--- src/rtl/demux_pkg.sv ---
// Shared definitions for the 1-to-N stream demultiplexer.
// Mode encoding and the select-width helper.
package demux_pkg;

  typedef enum logic {
    MODE_ADDR = 1'b0,
    MODE_RR   = 1'b1
  } mode_e;

  // Bits needed to index n items, never less than 1.
  function automatic int clog2_min1(input int n);
    int r;
    r = 0;
    while ((1 << r) < n) r = r + 1;
    if (r < 1) r = 1;
    return r;
  endfunction

endpackage

--- src/rtl/demux_slot.sv ---
// One-entry output register for a single demux channel.
// Ports: clk_i/rst_i, load_i+data_i write, valid_o/data_o/ready_i
// handshake, free_o = slot can take a beat this cycle.
module demux_slot #(
  parameter int DATA_W = 8
) (
  input  logic              clk_i,
  input  logic              rst_i,
  input  logic              load_i,
  input  logic [DATA_W-1:0] data_i,
  input  logic              ready_i,
  output logic              valid_o,
  output logic [DATA_W-1:0] data_o,
  output logic              free_o
);

  logic              valid_q, valid_d;
  logic [DATA_W-1:0] data_q, data_d;

  // Free when empty or draining this cycle (pass-through refill).
  assign free_o  = ~valid_q | ready_i;
  assign valid_o = valid_q;
  assign data_o  = data_q;

  always_comb begin
    valid_d = valid_q;
    data_d  = data_q;
    if (valid_q && ready_i) valid_d = 1'b0;
    if (load_i) begin
      valid_d = 1'b1;
      data_d  = data_i;
    end
  end

  always_ff @(posedge clk_i or posedge rst_i) begin
    if (rst_i) begin
      valid_q <= 1'b0;
      data_q  <= '0;
    end else begin
      valid_q <= valid_d;
      data_q  <= data_d;
    end
  end

endmodule

--- src/rtl/demux_1_n_stream.sv ---
// Registered 1-to-N stream demux, addressed or round-robin steering.
// Ports: i_a/i_valid/o_ready in, o_code/o_valid/i_ready per channel,
// o_rr_ptr pointer, o_err/o_drop_cnt report dropped out-of-range beats.
module demux_1_n_stream
  import demux_pkg::*;
#(
  parameter int DATA_W = 8,
  parameter int N_CH   = 8,
  parameter int SEL_W  = clog2_min1(N_CH),
  parameter int CNT_W  = 8
) (
  input  logic                   i_clk,
  input  logic                   i_rst,
  input  logic                   i_mode,
  input  logic [SEL_W-1:0]       i_sel_code,
  input  logic [DATA_W-1:0]      i_a,
  input  logic                   i_valid,
  output logic                   o_ready,
  output logic [N_CH*DATA_W-1:0] o_code,
  output logic [N_CH-1:0]        o_valid,
  input  logic [N_CH-1:0]        i_ready,
  output logic [SEL_W-1:0]       o_rr_ptr,
  output logic                   o_err,
  output logic [CNT_W-1:0]       o_drop_cnt
);

  localparam logic [SEL_W:0]   NCH_L = (SEL_W+1)'(N_CH);
  localparam logic [SEL_W-1:0] LAST  = SEL_W'(N_CH - 1);

  logic [SEL_W-1:0] tgt;
  logic             in_range, tgt_free, accept, drop;
  logic [N_CH-1:0]  slot_free, load;
  logic [SEL_W-1:0] ptr_q, ptr_d;
  logic             err_q, err_d;
  logic [CNT_W-1:0] cnt_q, cnt_d;

  always_comb begin
    tgt      = (mode_e'(i_mode) == MODE_RR) ? ptr_q : i_sel_code;
    in_range = {1'b0, tgt} < NCH_L;
    tgt_free = 1'b0;
    for (int k = 0; k < N_CH; k++)
      if (tgt == SEL_W'(k)) tgt_free = slot_free[k];
    // Out-of-range beats are always taken so they can be discarded.
    o_ready  = ~i_rst & (~in_range | tgt_free);
    accept   = i_valid & o_ready;
    drop     = accept & ~in_range;
    load     = '0;
    for (int k = 0; k < N_CH; k++)
      load[k] = accept & in_range & (tgt == SEL_W'(k));
  end

  always_comb begin
    ptr_d = ptr_q;
    if (accept && mode_e'(i_mode) == MODE_RR)
      ptr_d = (ptr_q == LAST) ? '0 : ptr_q + 1'b1;
    err_d = drop;
    cnt_d = cnt_q;
    if (drop && cnt_q != '1) cnt_d = cnt_q + 1'b1;
  end

  always_ff @(posedge i_clk or posedge i_rst) begin
    if (i_rst) begin
      ptr_q <= '0;
      err_q <= 1'b0;
      cnt_q <= '0;
    end else begin
      ptr_q <= ptr_d;
      err_q <= err_d;
      cnt_q <= cnt_d;
    end
  end

  assign o_rr_ptr   = ptr_q;
  assign o_err      = err_q;
  assign o_drop_cnt = cnt_q;

  for (genvar k = 0; k < N_CH; k++) begin : g_slot
    demux_slot #(
      .DATA_W(DATA_W)
    ) u_slot (
      .clk_i  (i_clk),
      .rst_i  (i_rst),
      .load_i (load[k]),
      .data_i (i_a),
      .ready_i(i_ready[k]),
      .valid_o(o_valid[k]),
      .data_o (o_code[k*DATA_W +: DATA_W]),
      .free_o (slot_free[k])
    );
  end

endmodule

--- config.mk ---
export PLATFORM = asap7
export DESIGN_NAME = demux_1_n_stream
export DESIGN_NICKNAME = d
export VERILOG_FILES = /design/src/rtl/demux_pkg.sv /design/src/rtl/demux_slot.sv /design/src/rtl/demux_1_n_stream.sv
export SDC_FILE = /design/constraint.sdc
export NUM_CORES = 1
export LEC_CHECK = 0
export ABC_AREA = 1
export BUFFER_PORTS_ARGS = -buffer_cell BUFx2_ASAP7_75t_R
export CAP_MARGIN = 15
export CORE_AREA = 1.5 1.5 13.2 13.4
export CORNER = TC
export CTS_BUF_LIST = BUFx4_ASAP7_75t_R
export DETAILED_ROUTE_END_ITERATION = 12
export DIE_AREA = 0 0 14.7 14.9
export PLACE_DENSITY_LB_ADDON = 0.25
export RECOVER_POWER = 50
export SKIP_CTS_REPAIR_TIMING = 1
export SYNTH_ARGS = -nofsm -noshare
export SYNTH_HDL_FRONTEND = slang
export SYNTH_SLANG_ARGS = --single-unit
--- constraint.sdc ---
# times in ps, capacitances in fF
create_clock -name i_clk -period 680 [get_ports i_clk]
set_clock_uncertainty 20 [all_clocks]
set_input_delay 136 -clock i_clk [delete_from_list [all_inputs] [get_ports i_clk]]
set_output_delay 136 -clock i_clk [all_outputs]
set_load 2 [all_outputs]
Word-level counts from Yosys, hierarchy flattened --
Cells that the tools add are included.
Cells by class: $add $sub $neg 1, equal/unequal tests 8, mux-type cells 26, bitwise logic cells 27, reduce and logical (&&, ||, !) cells 18
Operators with widths (count):
- $mux W1 | 24
- $reduce_bool A2 Y1 | 8
- $eq A3 B3 Y1 const B | 5
- $and A1 B1 Y1 | 10
- $logic_and A1 B1 Y1 | 9
- $not A1 Y1 | 9
- $or A1 B1 Y1 | 8
- $eq A3 B2 Y1 const B | 2
- $mux W3 | 2
- $add A3 B1 Y3 const B | 1
- $eq A3 B1 Y1 const B | 1
- $logic_not A3 Y1 | 1
Storage, ports and cells: bits in registers 75, input port bits 23, output and inout port bits 85, word-level logic and storage cells 97

Depth between registers and ports, before layout --
Gate-level depths: netlist of the first run.
depth after elaboration 14, depth in mapped cells 14, mapped depth without buffers 12

Hierarchy --
A second synthesis of the first run with hierarchy kept.
Second synthesis, totals: cells, all modules 430, area total of the unflattened synthesis 61.469 um^2
Modules (own cells, without submodules):
- demux_slot | times used 8, cells an instance 41, area an instance 6.255 um^2, seq. area each 3.412 um^2
- demux_1_n_stream | times used 1, cells an instance 102, area an instance 11.431 um^2, seq. area each 1.137 um^2

Least setup slack after synthesis of the first run --
No wires, ideal clock.
path kind in2reg, start point in i_rst, end point reg g_slot[3].u_slot.data_q[0], setup time 22.5 ps, arrival time 525.9 ps, required time 637.5 ps, path slack 111.6 ps, cell stages on the path 7, path buffers 2, cell sequence INVx1 OAI21x1 NOR2x2 BUFx12f BUFx12f AOI21x1 NOR2x1
Between the ends: word-level cells in the longest chain between the ends 4
Ends and longest elaborated chain:
- from (decl) | RTL line demux_1_n_stream.sv:13 | input logic i_rst,
- $not A1 Y1 | RTL line demux_1_n_stream.sv:44 | o_ready = ~i_rst & (~in_range | tgt_free);
- $and A1 B1 Y1 | RTL line demux_1_n_stream.sv:44
- $and A1 B1 Y1 | RTL line demux_1_n_stream.sv:45 | accept = i_valid & o_ready;
- $and A1 B1 Y1 | RTL line demux_1_n_stream.sv:49 | load[k] = accept & in_range & (tgt == SEL_W'(k));
- to (signal assigned) | RTL line demux_slot.sv:41 | data_q <= data_d;
- to (decl) | RTL line demux_slot.sv:18 | logic [DATA_W-1:0] data_q, data_d;
Every way passes these cells. A chain may end at the register's enable or synchronous reset.

Worst setup path in the final report of the first run --
start point in i_mode, end point out o_ready
Between the ends: word-level cells in the longest chain between the ends 11, elaborated cells on any way between the ends 18, those cells by class eq/ne (7); mux (9); bitwise (1); reduce/logical (1)
Ends and longest elaborated chain:
- from (decl) | RTL line demux_1_n_stream.sv:14 | input logic i_mode,
- $mux W3 * | RTL line demux_1_n_stream.sv:38 | tgt = (mode_e'(i_mode) == MODE_RR) ? ptr_q : i_sel_code;
- $logic_not A3 Y1 | RTL line demux_1_n_stream.sv:42 | if (tgt == SEL_W'(k)) tgt_free = slot_free[k];
- $mux W1 (7 in series) | RTL line demux_1_n_stream.sv:42
- $mux W1 * | RTL line demux_1_n_stream.sv:42
- $and A1 B1 Y1 * | RTL line demux_1_n_stream.sv:44
- to (decl) | RTL line demux_1_n_stream.sv:18 | output logic o_ready,
Every way passes the cells marked *; elsewhere a longest branch is shown, timed or not.

==> impl.org, run 1 <==
** Setup path
- Worst setup SP type :: input pin
- Data on the critical path is required at its endpoint by 524 ps.
- CP endpoint kind :: primary output
- Arr. time, crit path :: 393 ps
- Worst reg2reg path depth :: 11
- Startpoint-to-endpoint class of the critical path :: in2out
- Of all nets on the critical path, the largest fanout is 12.

** Floorplan
- Measured along the y axis, the die boundary spans 14.9 um.
- Area of the die :: 219 sq um
- For this configuration, the core starts out at a cell density of 49.0%.
- After floorplanning, the core was divided into 43 placement rows.
- Top-level I/O count :: ~110
- The total area inside the core boundary comes to 135 sq um.
- Measured along the x axis, the die boundary spans 14.7 um.

** Min path
- Along the worst hold path, the cell count comes to 3.
- Worst hold path class :: reg2reg

** Timing
- The final count of pins violating max slew came to 76.
- Post-route fraction of the period consumed by the critical path :: 80.7%
- The count of endpoints failing hold in the final timing report was 0.
- Hold timing on the final database bottoms out at a slack of 49.2 ps.
- Setup repair after global routing left no endpoint under its margin.
- Pin slew with the least headroom to its limit :: 326 ps
- Final-report setup violation count :: 0
- Achievable frequency :: 1.82 GHz
- Setup slack closes at 131 ps.
- Tightest slew margin relative to the limit :: -1.84%
- TNS Setup :: 0 ps
- Shortest clock period the worst path allows after layout :: 549 ps

** Power
- Tot Pwr :: approximately 0.65 mW
- Cell leakage power :: 44.2 nW
- Power density normalized to cell area :: 8430 nW/um^2
- The worst-case IR drop observed on VDD is about 2600 uV.

** Route
- Wires add up to 1.39 mm.
- Average routed wire per standard cell :: ~1.9 um
- Number of search-and-repair iterations in the first detailed-routing pass :: 2
- The routed layout has 4352 vias.
- For this run, design rule violations remaining after detail routing come to 0.
- Dividing the detail-routed via count by the number of cells gives 5.92.
- In this run the remaining antenna-violating nets after routing total 0.
- In this run, the number of DRC markers left after iteration 0 of detailed routing was 57.

** Placed design
- Setup Slack @ Placement :: ~130 ps
- Port buffering added 98 buffers.
- HPWL after DPL :: 1.04 mm
- Weighted congestion at the end of routability-driven global placement :: just under 0.6

** Synthesis
- Counting flops and latches in the post-synthesis netlist gives 75.
- Sequential cells were found to cover 42.8% of the synthesized design area.
- Post-synthesis xor/xnor area fraction :: 0.242%
- After technology mapping, the gate count stands at 485.
- After synthesis, the netlist uses 21 different library cells.
- Main combinational cell family by area after synthesis :: simple AND/OR/NAND/NOR gates
- Post-synthesis instance area :: approximately 66 sq um
- Avg Inst Size Synth :: 0.137 sq um
- Summing the areas of all compound-gate instances in the mapped netlist gives 12.3% of the synthesized area.
- After Yosys synthesis, full adders, half adders and majority gates account for 0% of the synthesized area.
- Basic-gate share of the synthesized area counting and, or, nand and nor cells :: about a third
- Count of synthesis-stage warnings from yosys :: 1

** CTS
- H-tree depth reported by CTS :: 3
- The clock passes through at most 2 buffers.
- Clock-pin slew was measured on the worst setup and hold paths at around 23 ps.
- TritonCTS clock tree :: built
- Counting every sink on the clock net gives 75.
- Later-pin clock latency in the skew report :: about 63 ps
- Total CTS buffers :: 9
- Root Buffer :: BUFx4_ASAP7_75t_R

** Run status
- The final reports fail on slew limit.
- The run finished, with violations left.

** GRT
- The number of global-route vias before repair is 4123.
- Total congestion overflow after global routing :: 0
- Global routing consumed, on the M3 layer, 16.0% of the routing resources.
- Global-route M4 utilization :: under 10%
- Global-route wire length before repair :: 2.19 mm
- Entering global routing, the biggest net connects 76 pins.
- Top Usage Layer GRT :: M2
- Global routing consumed, over all layers together, 7.97% of the routing resources.
- Global routing used about 17% of the available M2 tracks.

** Layout
- 0 antenna diodes ended up in the layout.
- In the final layout, the share of cells above drive strength 1 is 21.6%.
- Leaving out fill and tap cells, the most frequent cells in the layout are NOR2x1_ASAP7_75t_R, BUFx2_ASAP7_75t_R, INVx1_ASAP7_75t_R.
- Area delta synth->final :: 16.7%
- In the final design database the tool counted 667 nets.
- Leaving out fill and tap cells, the most frequent cell in the layout is NOR2x1_ASAP7_75t_R.

** Run
- The tool flagged a number of max-cap violations equal to 0.
==> cells in the mapped netlist <==
cell	n	area, sq um
DFFASRHQNx1_ASAP7_75t_R	75	28.4
BUFx12f_ASAP7_75t_R	6	1.57
AOI21x1_ASAP7_75t_R	68	7.93
NAND3x1_ASAP7_75t_R	9	1.44
AND2x2_ASAP7_75t_R	2	0.175
BUFx6f_ASAP7_75t_R	2	0.292
BUFx2_ASAP7_75t_R	26	1.90
INVx2_ASAP7_75t_R	3	0.175
OAI21x1_ASAP7_75t_R	2	0.233
XOR2x2_ASAP7_75t_R	1	0.160
TIELOx1_ASAP7_75t_R	1	0.0437
NAND2x1_ASAP7_75t_R	20	1.75
NOR2x1_ASAP7_75t_R	158	13.8
INVx1_ASAP7_75t_R	87	3.81
NAND3x2_ASAP7_75t_R	8	2.33
BUFx3_ASAP7_75t_R	2	0.175
NOR3x1_ASAP7_75t_R	6	0.962
BUFx4_ASAP7_75t_R	1	0.102
NOR2x2_ASAP7_75t_R	4	0.583
TIEHIx1_ASAP7_75t_R	1	0.0437
NAND2x2_ASAP7_75t_R	3	0.437
==> final timing paths <==
check / start / to / slack (ps)
setup / recovery: i_mode / o_ready / 131
hold / removal: g_slot[7].u_slot.data_o[2]$_DFFE_PP0P_ / g_slot[7].u_slot.data_o[2]$_DFFE_PP0P_ / 49
setup reg to reg: o_rr_ptr[2]$_DFFE_PP0P_ / g_slot[6].u_slot.data_o[6]$_DFFE_PP0P_ / 241
hold reg to reg: g_slot[7].u_slot.data_o[2]$_DFFE_PP0P_ / g_slot[7].u_slot.data_o[2]$_DFFE_PP0P_ / 49
max in group asynchronous: i_rst / g_slot[1].u_slot.valid_o$_DFFE_PP0P_ / 419
min in group asynchronous: i_rst / g_slot[5].u_slot.data_o[1]$_DFFE_PP0P_ / 162
==> routing by layer <==
layer,wire length [um],vias up
M6,0,0
M4,136,74
M7,0,-
M2,502,2388
M5,62,0
M3,686,241
M1,-,1649
==> cells by family (layout without fill, tap and decap cells) <==
kind of cell / after synthesis / count (layout)
simple gates: 210 / 210
other cells: 2 / 84
buf+inv: 127 / 209
flops: 75 / 75
compound gates: 70 / 70
xor+xnor: 1 / 1
==> metrics by stage <==
stage | area [sq um] | util (%) | cells
after detailed placement | 76.0 | 56.1 | 719
final | 77.4 | 57.2 | 735
after CTS | 77.5 | 57.2 | 735
after floorplan | 70.0 | - | 567
after global placement | 76.0 | 56.1 | 719
after global routing | 77.4 | 57.2 | 735
==> state kept, by name, summed over array words and instances (netlist names) <==
signal,flops
o_rr_ptr,3
g_slot.u_slot.data_o,64
g_slot.u_slot.valid_o,8
==> critical path: stages <==
cell and delay (ps):
BUFx2_ASAP7_75t_R 36, NOR2x2_ASAP7_75t_R 20, AOI21x1_ASAP7_75t_R 15, BUFx3_ASAP7_75t_R 38, INVx2_ASAP7_75t_R 42, NAND3x1_ASAP7_75t_R 33
NAND2x1_ASAP7_75t_R 14, NOR2x1_ASAP7_75t_R 14, AOI21x1_ASAP7_75t_R 14, BUFx2_ASAP7_75t_R 25
==> report_power, final <==
group	leakage [nW]	total (mW)	switching (mW)	internal, mW
registers	13.1	0.237	0.0208	0.216
clock network	1.64	0.0767	0.0438	0.0329
logic	29.5	0.339	0.214	0.125
total	44.2	0.653	0.279	0.374
==> area by class of cell <==
type | instances | area [sq um]
tie | 84 | 3.67
timing repair buffer | 103 | 7.57
inverter | 90 | 3.98
multi-input combinational | 281 | 29.8
tap | 86 | 2.51
sequential | 75 | 28.4
clock buffer | 12 | 1.22
clock inverter | 4 | 0.233
fill | 758 | 58.0
No activity file was read; power rests on OpenSTA's default activity.
==> inputs of run 2 (changes only) <==
--- a/config.mk
+++ b/config.mk
@@ -5,14 +5,14 @@
 export SDC_FILE = /design/constraint.sdc
 export NUM_CORES = 1
 export LEC_CHECK = 0
-export ABC_AREA = 1
+export ABC_AREA = 0
 export BUFFER_PORTS_ARGS = -buffer_cell BUFx2_ASAP7_75t_R
 export CAP_MARGIN = 15
-export CORE_AREA = 1.5 1.5 13.2 13.4
+export CORE_AREA = 1.5 1.5 12.2 12.4
 export CORNER = TC
 export CTS_BUF_LIST = BUFx4_ASAP7_75t_R
 export DETAILED_ROUTE_END_ITERATION = 12
-export DIE_AREA = 0 0 14.7 14.9
+export DIE_AREA = 0 0 13.7 13.9
 export PLACE_DENSITY_LB_ADDON = 0.25
 export RECOVER_POWER = 50
 export SKIP_CTS_REPAIR_TIMING = 1
==> constraint.sdc (replaced) <==
# times in ps, capacitances in fF
create_clock -name i_clk -period 490 [get_ports i_clk]
set_clock_uncertainty 20 [all_clocks]
set_input_delay 98 -clock i_clk [delete_from_list [all_inputs] [get_ports i_clk]]
set_output_delay 98 -clock i_clk [all_outputs]
set_load 2 [all_outputs]
==> impl.org, run 2 <==
** Run status
- Run status :: finished clean

** Synthesis
- In this run, synthesis produced a sequential element count of 75.
- Post-synthesis instance area :: 56.2 sq um
- Count of synthesis-stage warnings from yosys :: 1
- Share of synthesized area occupied by flip-flops and latches :: 50.6%
- Proportion of netlist area held by the largest area contributor :: 50.6%
- Ranked by instance count, the synthesized netlist is headed by INVx1_ASAP7_75t_R, DFFASRHQNx1_ASAP7_75t_R, OA21x2_ASAP7_75t_R.
- FFs w/ async S/R, synth :: 100%
- For this run, the leading register cell type out of synthesis is DFFASRHQNx1_ASAP7_75t_R.
- Cell accounting for the most synthesized area :: DFFASRHQNx1_ASAP7_75t_R
- INVx1_ASAP7_75t_R is the most common cell in the netlist.
- Synthesis handed over a netlist of about 390 instances.
- Avg Inst Size Synth :: 0.145 sq um
- The number of different library cells used by synthesis comes to 35.
- Sorting the synthesized cells by area gives the leading types as DFFASRHQNx1_ASAP7_75t_R, OA21x2_ASAP7_75t_R, NAND2x1_ASAP7_75t_R, INVx1_ASAP7_75t_R, AO21x1_ASAP7_75t_R.

** Timing
- Achievable frequency :: 2.11 GHz
- Pin slew with the least headroom to its limit :: 264 ps
- The final critical path takes up a little over nine tenths of the cycle.
- Hold Fails Final Rpt :: 0
- Final-report setup violation count :: 0
- Tightest slew margin relative to the limit :: around 17%
- Max Slew Vio Count :: 0
- Subtracting the final worst setup slack from the clock period gives approximately 470 ps.

** Setup path
- CP endpoint kind :: primary output
- Req. time, crit path :: 372 ps
- The number of cells on the worst reg-to-reg path is 8.
- The worst register-to-register path ends at g_slot[1].u_slot.data_o[6]$_DFFE_PP0P_.
- Peak fanout along the critical path :: 4
- Internal reg-to-reg setup slack :: 89 ps
- The worst setup path is launched from a register.
- Data arrives at the worst endpoint at ~360 ps.
- The startpoint identified for the worst register-to-register timing path is o_rr_ptr[1]$_DFFE_PP0P_.
- The setup path with the least slack is of type reg2out.

** Layout
- The register with the most flip-flops in the layout has 64 of them.
- Final #Nets :: 578
- The library cell used most frequently in the layout, excluding fill and tap cells, is BUFx2_ASAP7_75t_R.
- From synthesis to final layout, the design area changed by 20.5%.
- Cells with a size suffix above 1 make up 38.4% of the layout.
- The repair_antennas step left the layout with diodes totalling 0.
- Final Util :: 60.4%
- Non-filler cells in the finished layout :: 638
- The layout has 641 filler cells.
- In the layout the commonest cells are BUFx2_ASAP7_75t_R, INVx1_ASAP7_75t_R, DFFASRHQNx1_ASAP7_75t_R, TIEHIx1_ASAP7_75t_R, OA21x2_ASAP7_75t_R.

** Floorplan
- Top-level I/O count :: 108
- The floorplan step defined a die boundary enclosing 190 sq um.
- Once the floorplan was initialized, standard cells occupied 50.1% of the core.
- Measured along the y axis, the die boundary spans 13.9 um.
- Measured along the x axis, the die boundary spans 13.7 um.
- In this run the standard cell core region covers 112 sq um.
- In this run the core area contains 39 standard-cell rows.

** CTS
- TritonCTS clock tree :: built
- The clock passes through at most 2 buffers.
- After clock tree synthesis, the clock-pin slew on the worst setup and hold paths is roughly 23 ps.
- H-tree depth reported by CTS :: 3
- Total CTS buffers :: 9
- The clock reaches the later pin of the worst-skew pair after roughly 63 ps.
- The tree is rooted in a BUFx4_ASAP7_75t_R.
- The clock net in this run drives a total of 75 sinks.

** Route
- After detailed routing, the number of remaining DRC violations is 0.
- WL final :: 1.19 mm
- Number of search-and-repair iterations in the first detailed-routing pass :: 4
- Routed via count :: 3875
- Average routed wire per standard cell :: 1.87 um
- The detailed router finished its first iteration with 88 violations.
- The routed design uses slightly below 600 um of M3 wire.
- The detailed router put a total of 436 um of wire on M2.
- In this run the remaining antenna-violating nets after routing total 0.
- Wire segments on M4 add up to between 100 and 150 um in the final route.
- Post-detailed-route via-to-cell ratio :: around 6

** Run
- Max-cap violation count :: 0

** Placed design
- After detailed placement, the design holds a cell count of 620.
- Routability-driven placement finished with a final weighted congestion of 0.563.
- Detailed placement ended at an HPWL of 889 um.
- Count of input and output buffers :: 98

** GRT
- Global-route wire length before repair :: around 1.9 mm
- Pin count of the biggest net entering global routing :: 58
- Aggregate global-route resource usage :: under 10%
- Total congestion overflow after global routing :: 0
- The number of global-route vias before repair is 3452.

** Min path
- Start point of the worst min-delay path :: i_ready[5]
- For hold timing, the worst endpoint is g_slot[5].u_slot.valid_o$_DFFE_PP0P_.
- The worst hold path passes through 2 cells.
- Worst hold path class :: in2reg

** Power
- IR analysis of the VDD net gives a maximum drop of 4170 uV.
- Cell leakage power :: 46.4 nW
- Tot Pwr :: 0.850 mW
- In this run the power density over the cells is 12600 nW/um^2.
==> run 2: changes by cell type after synthesis, moves of 6 or more <==
| cell | delta |
|---|---|
| AO21x1_ASAP7_75t_R | +17 |
| AOI21x1_ASAP7_75t_R | -64 |
| BUFx2_ASAP7_75t_R | -8 |
| INVx1_ASAP7_75t_R | -9 |
| NAND2x1_ASAP7_75t_R | +38 |
| NAND3x1_ASAP7_75t_R | -8 |
| NAND3x2_ASAP7_75t_R | -8 |
| NOR2x1_ASAP7_75t_R | -155 |
| NOR3x1_ASAP7_75t_R | -6 |
| OA21x2_ASAP7_75t_R | +66 |
| OR3x1_ASAP7_75t_R | +10 |
==> run 2: metrics by stage <==
step	setup WS (ps)	instance area, sq um	hold WS [ps]	setup TNS (ps)
6_report	15.6	67.7	24.3	0
5_1_grt	-0.494	67.7	20.5	-0.494
4_1_cts	11.3	67.5	23.2	0
3_5_place_dp	24.3	66.1	40.6	0
3_3_place_gp	32.5	66.1	41.9	0
2_1_floorplan	59.2	59.8	37.2	0
==> run 2: final cells by class <==
type                       count  area [sq um]  share of cell area (%)
clock buffer                  10          1.02                    1.51
multi-input combinational    198          20.4                    30.2
clock inverter                 6         0.408                   0.603
tie                           84          3.67                    5.43
inverter                      81          3.62                    5.34
timing repair buffer         106          7.83                    11.6
tap                           78          2.27                    3.36
sequential                    75          28.4                    42.0
==> run 2: worst max-delay path, cell delays in order, from the launching register on <==
cell and delay [ps]:
DFFASRHQNx1_ASAP7_75t_R 81, AND3x1_ASAP7_75t_R 30, AOI21x1_ASAP7_75t_R 23, AOI211x1_ASAP7_75t_R 25
AO221x1_ASAP7_75t_R 45, OR3x1_ASAP7_75t_R 40, AND2x2_ASAP7_75t_R 25, BUFx2_ASAP7_75t_R 22
==> run 2: cells by family (layout without fill, tap and decap cells) <==
family / after synthesis / count (layout) / share of synthesized area, %
DFF: 75 / 75 / 50.6
other: 2 / 84 / 0.156
and+or+nand+nor: 93 / 93 / 15.6
buffers and inverters: 112 / 203 / 12.9
AOI/OAI and AO/OA: 102 / 102 / 19.9
xor gates and xnor gates: 3 / 3 / 0.935
==> run 2: metal layers <==
layer | share of wire [%] | GRT usage, %
M7 | 0 | 0
M6 | 0 | 0
M5 | 4.4 | 2.62
M4 | 10 | 2.87
M3 | 49 | 15.2
M2 | 37 | 16.8
==> run 2: how the worst max path moves through the flow <==
stage / slack, ps / startpoint / to / cells past startpoint
after floorplan: 59 / i_rst / g_slot[2].u_slot.data_o[0]$_DFFE_PP0P_ / 8
after global placement: 32 / i_mode / o_ready / 8
after detailed placement: 24 / i_mode / o_ready / 8
after CTS: 11 / o_rr_ptr[1]$_DFFE_PP0P_ / o_ready / 7
after global routing: -0.5 / o_rr_ptr[0]$_DFFE_PP0P_ / o_ready / 7
final: 16 / o_rr_ptr[0]$_DFFE_PP0P_ / o_ready / 7
==> run 2: report_power, final <==
group	total (mW)	internal (mW)	switching, mW	leakage, nW
logic	0.394	0.206	0.188	30.6
clock network	0.104	0.0407	0.0637	1.60
registers	0.352	0.295	0.0565	14.1
total	0.850	0.542	0.308	46.4
==> inputs of run 3 (changes only) <==
--- a/config.mk
+++ b/config.mk
@@ -15,6 +15,7 @@
 export DIE_AREA = 0 0 13.7 13.9
 export PLACE_DENSITY_LB_ADDON = 0.25
 export RECOVER_POWER = 50
+export SETUP_SLACK_MARGIN = 20.0
 export SKIP_CTS_REPAIR_TIMING = 1
 export SYNTH_ARGS = -nofsm -noshare
 export SYNTH_HDL_FRONTEND = slang
==> impl.org, run 3 (synthesis results as in run 2) <==
** Run status
- Run status :: finished clean

** Route
- Routed via count :: 3882
- Using the TritonRoute via totals, the vias-per-cell ratio works out to roughly 6.
- After detailed routing, the average wire length per cell comes to 1.87 um.
- The pre-antenna-repair detailed-routing pass consisted of 4 iterations.
- DR iter-0 viols :: 96
- In the routed design, unresolved DRC markers number 0.
- Wires add up to between 1 and 1.5 mm.
- In the final routing, the length of wire on M2 measures 434 um.
- Wire segments on M4 add up to 124 um in the final route.
- Routed length on M3 :: 597 um
- Post-detailed-route count of antenna-violating nets :: 0

** Timing
- Unrepaired setup endpoints after global routing :: false
- Timing would allow up to 2.18 GHz.
- Pin slew with the least headroom to its limit :: 264 ps
- Headroom to the max-slew limit came out at 17.4%.
- Hold Fails Final Rpt :: 0
- TNS Setup :: 0 ps
- Shortest clock period the worst path allows after layout :: 460 ps
- Post-route fraction of the period consumed by the critical path :: 93.8%
- Final-report setup violation count :: 0
- The final count of pins violating max slew came to 0.
- Final setup margin :: between 30 and 40 ps

** CTS
- TritonCTS built the clock tree.
- After clock tree synthesis, the clock-pin slew on the worst setup and hold paths is 22 ps.
- CTS max path bufs :: 2
- Total CTS buffers :: 9
- At the later pin of the worst-skew pair, clock insertion delay measures 63 ps.
- The clock tree synthesis step divided the H-tree into 3 levels.
- The tree is rooted in a BUFx4_ASAP7_75t_R.
- CTS sink count :: between 70 and 80

** Floorplan
- The floorplan step set the die width to 13.7 um.
- Starting density of the core :: between 50% and 60%
- In this run the core area contains 39 standard-cell rows.
- Area of the die :: 190 sq um
- Top-level I/O count :: 108
- The floorplan step set the die height to around 14 um.
- The region available for standard cell placement spans around 110 sq um.

** Layout
- Commonest cells after routing, fill and taps aside :: BUFx2_ASAP7_75t_R, INVx1_ASAP7_75t_R, DFFASRHQNx1_ASAP7_75t_R, TIEHIx1_ASAP7_75t_R, OA21x2_ASAP7_75t_R
- The register with the most flip-flops in the layout has 64 of them.
- Antenna diode count :: 0
- Final #Nets :: 586
- Relative to the synthesized area, the layout overhead comes to 21.7%.
- Once layout is done, the placed cells without fillers occupy 68.4 sq um.
- Once layout is complete, the cells apart from fillers number 646.
- Area taken by multi-input logic gates :: slightly above 20 sq um
- Fraction of final layout cells sized beyond drive strength 1 :: 39.3%
- The layout has 641 filler cells.
- Leaving out fill and tap cells, the most frequent cell in the layout is BUFx2_ASAP7_75t_R.
- Reg area :: 28.4 sq um

** GRT
- Aggregate global-route resource usage :: 7.64%
- Global routing finished with a remaining overflow of 0.
- Global-route wire length before repair :: 1.88 mm
- The number of global-route vias before repair is 3452.
- Pin count of the biggest net entering global routing :: 58

** Setup path
- The critical path crosses 8 cells after its start point.
- Cell with the largest stage delay on the worst path :: AO32x1_ASAP7_75t_R
- The worst register-to-register path begins at o_rr_ptr[1]$_DFFE_PP0P_.
- Startpoint-to-endpoint class of the critical path :: in2out
- CP Cell Sequence :: BUFx2 -> NOR2x2 -> AO32x1 -> AO22x2 -> AO221x1 -> OR3x1 -> AND2x2 -> BUFx2
- The critical path contains buffers and inverters numbering 2 combined.
- Dominant cell type by count on the critical path :: BUFx2_ASAP7_75t_R
- Terminus of the critical flop-to-flop path :: g_slot[1].u_slot.data_o[6]$_DFFE_PP0P_
- Worst reg2reg path depth :: 8
- STA puts the critical path data required time at 372 ps.
- Highest cell delay on the worst timing path :: 41 ps
- The worst setup path is captured at a primary output.
- CP top delay family :: compound AO/OA/AOI/OAI gates
- Worst setup SP type :: input pin
- Data arrives at the worst endpoint at 342 ps.
- The critical path starts at i_mode.
- Along the worst path, the maximum fanout reaches 10.
- Internal reg-to-reg setup slack :: 86 ps

** Power
- Int Power :: 0.551 mW
- Per report_power, the combinational group accounts for 47.2% of the total.
- In this run the power spent charging and discharging nets is slightly above 0.3 mW.
- Part of the total power dissipated in sequential elements :: 40.7%
- In this run the static leakage power is ~47 nW.
- Largest vdd supply drop :: 4200 uV
- Tot Pwr :: roughly 0.86 mW
- The share of total power dissipated in the clock network is 12.1%.
- Power spread over the standard cell area amounts to approximately 13000 nW/um^2.
- Switching portion of total power :: a little over a third

** Min path
- Worst hold path stage count :: 2
- The worst hold path terminates at g_slot[5].u_slot.valid_o$_DFFE_PP0P_.
- Worst hold path class :: in2reg
- Start point of the worst min-delay path :: i_ready[5]

** Placed design
- Number of instances in the placed design :: 620
- Count of input and output buffers :: just under 100
- Setup Slack @ Placement :: 24.3 ps
- At the end of routability-driven placement, the weighted congestion stood at 0.563.
- Area of placed instances :: 66.1 sq um
- Once detailed placement completed, the half-perimeter wirelength came to 889 um.

** Run
- The tool flagged a number of max-cap violations equal to 0.
[run 3: cell types whose count changed in the layout (fill, tap and decap cells not counted), sizes merged]
cell / change
BUF: +8
[run 3: power by group through the flow]
stage	Sequential [mW]	Clock, mW	Combinational (mW)
finish	0.351	0.104	0.407
global route	0.356	0.111	0.429
CTS	0.353	0.105	0.393
detailed placement	0.359	0	0.391
global placement	0.359	0	0.387
floorplan	0.351	0	0.284
[run 3: worst max path at each step]
stage | end | slack [ps]
floorplan | g_slot[2].u_slot.data_o[0]$_DFFE_PP0P_ | 59
global placement | o_ready | 32
detailed placement | o_ready | 24
CTS | o_ready | 11
global route | o_ready | 21
finish | o_ready | 30
[run 3: stage by stage]
| step | hold slack (ps) | util [%] |
|---|---|---|
| 2_1_floorplan | 37.2 | - |
| 3_3_place_gp | 41.9 | 59.0 |
| 3_5_place_dp | 40.6 | 59.0 |
| 4_1_cts | 23.2 | 60.3 |
| 5_1_grt | 20.1 | 61.0 |
| 6_report | 23.5 | 61.0 |
[run 3: per-layer routing]
metal	global-route usage [%]	up-vias	part of all wire (%)
M7	0	-	0
M6	0	0	0
M5	2.62	0	4.3
M4	2.87	73	10
M3	15.2	277	49
M2	16.8	2083	36
M1	-	1449	-
[run 3: layout make-up]
class	instances	share of cell area, %
flip-flops and latches	75	41.6
tie cells	84	5.38
clock buffers	10	1.49
well taps	78	3.33
multi-input cells	198	29.9
clock inverters	6	0.597
repair buffers	114	12.5
inverters	81	5.29
[run 3: worst register-to-register path, stage delays in order, from the launching register on]
cell and delay (ps):
DFFASRHQNx1_ASAP7_75t_R 69, BUFx3_ASAP7_75t_R 29, OR3x1_ASAP7_75t_R 40, NAND2x2_ASAP7_75t_R 40, AOI21x1_ASAP7_75t_R 24, BUFx3_ASAP7_75t_R 29, AO21x1_ASAP7_75t_R 75, NAND2x1_ASAP7_75t_R 34
OA21x2_ASAP7_75t_R 26
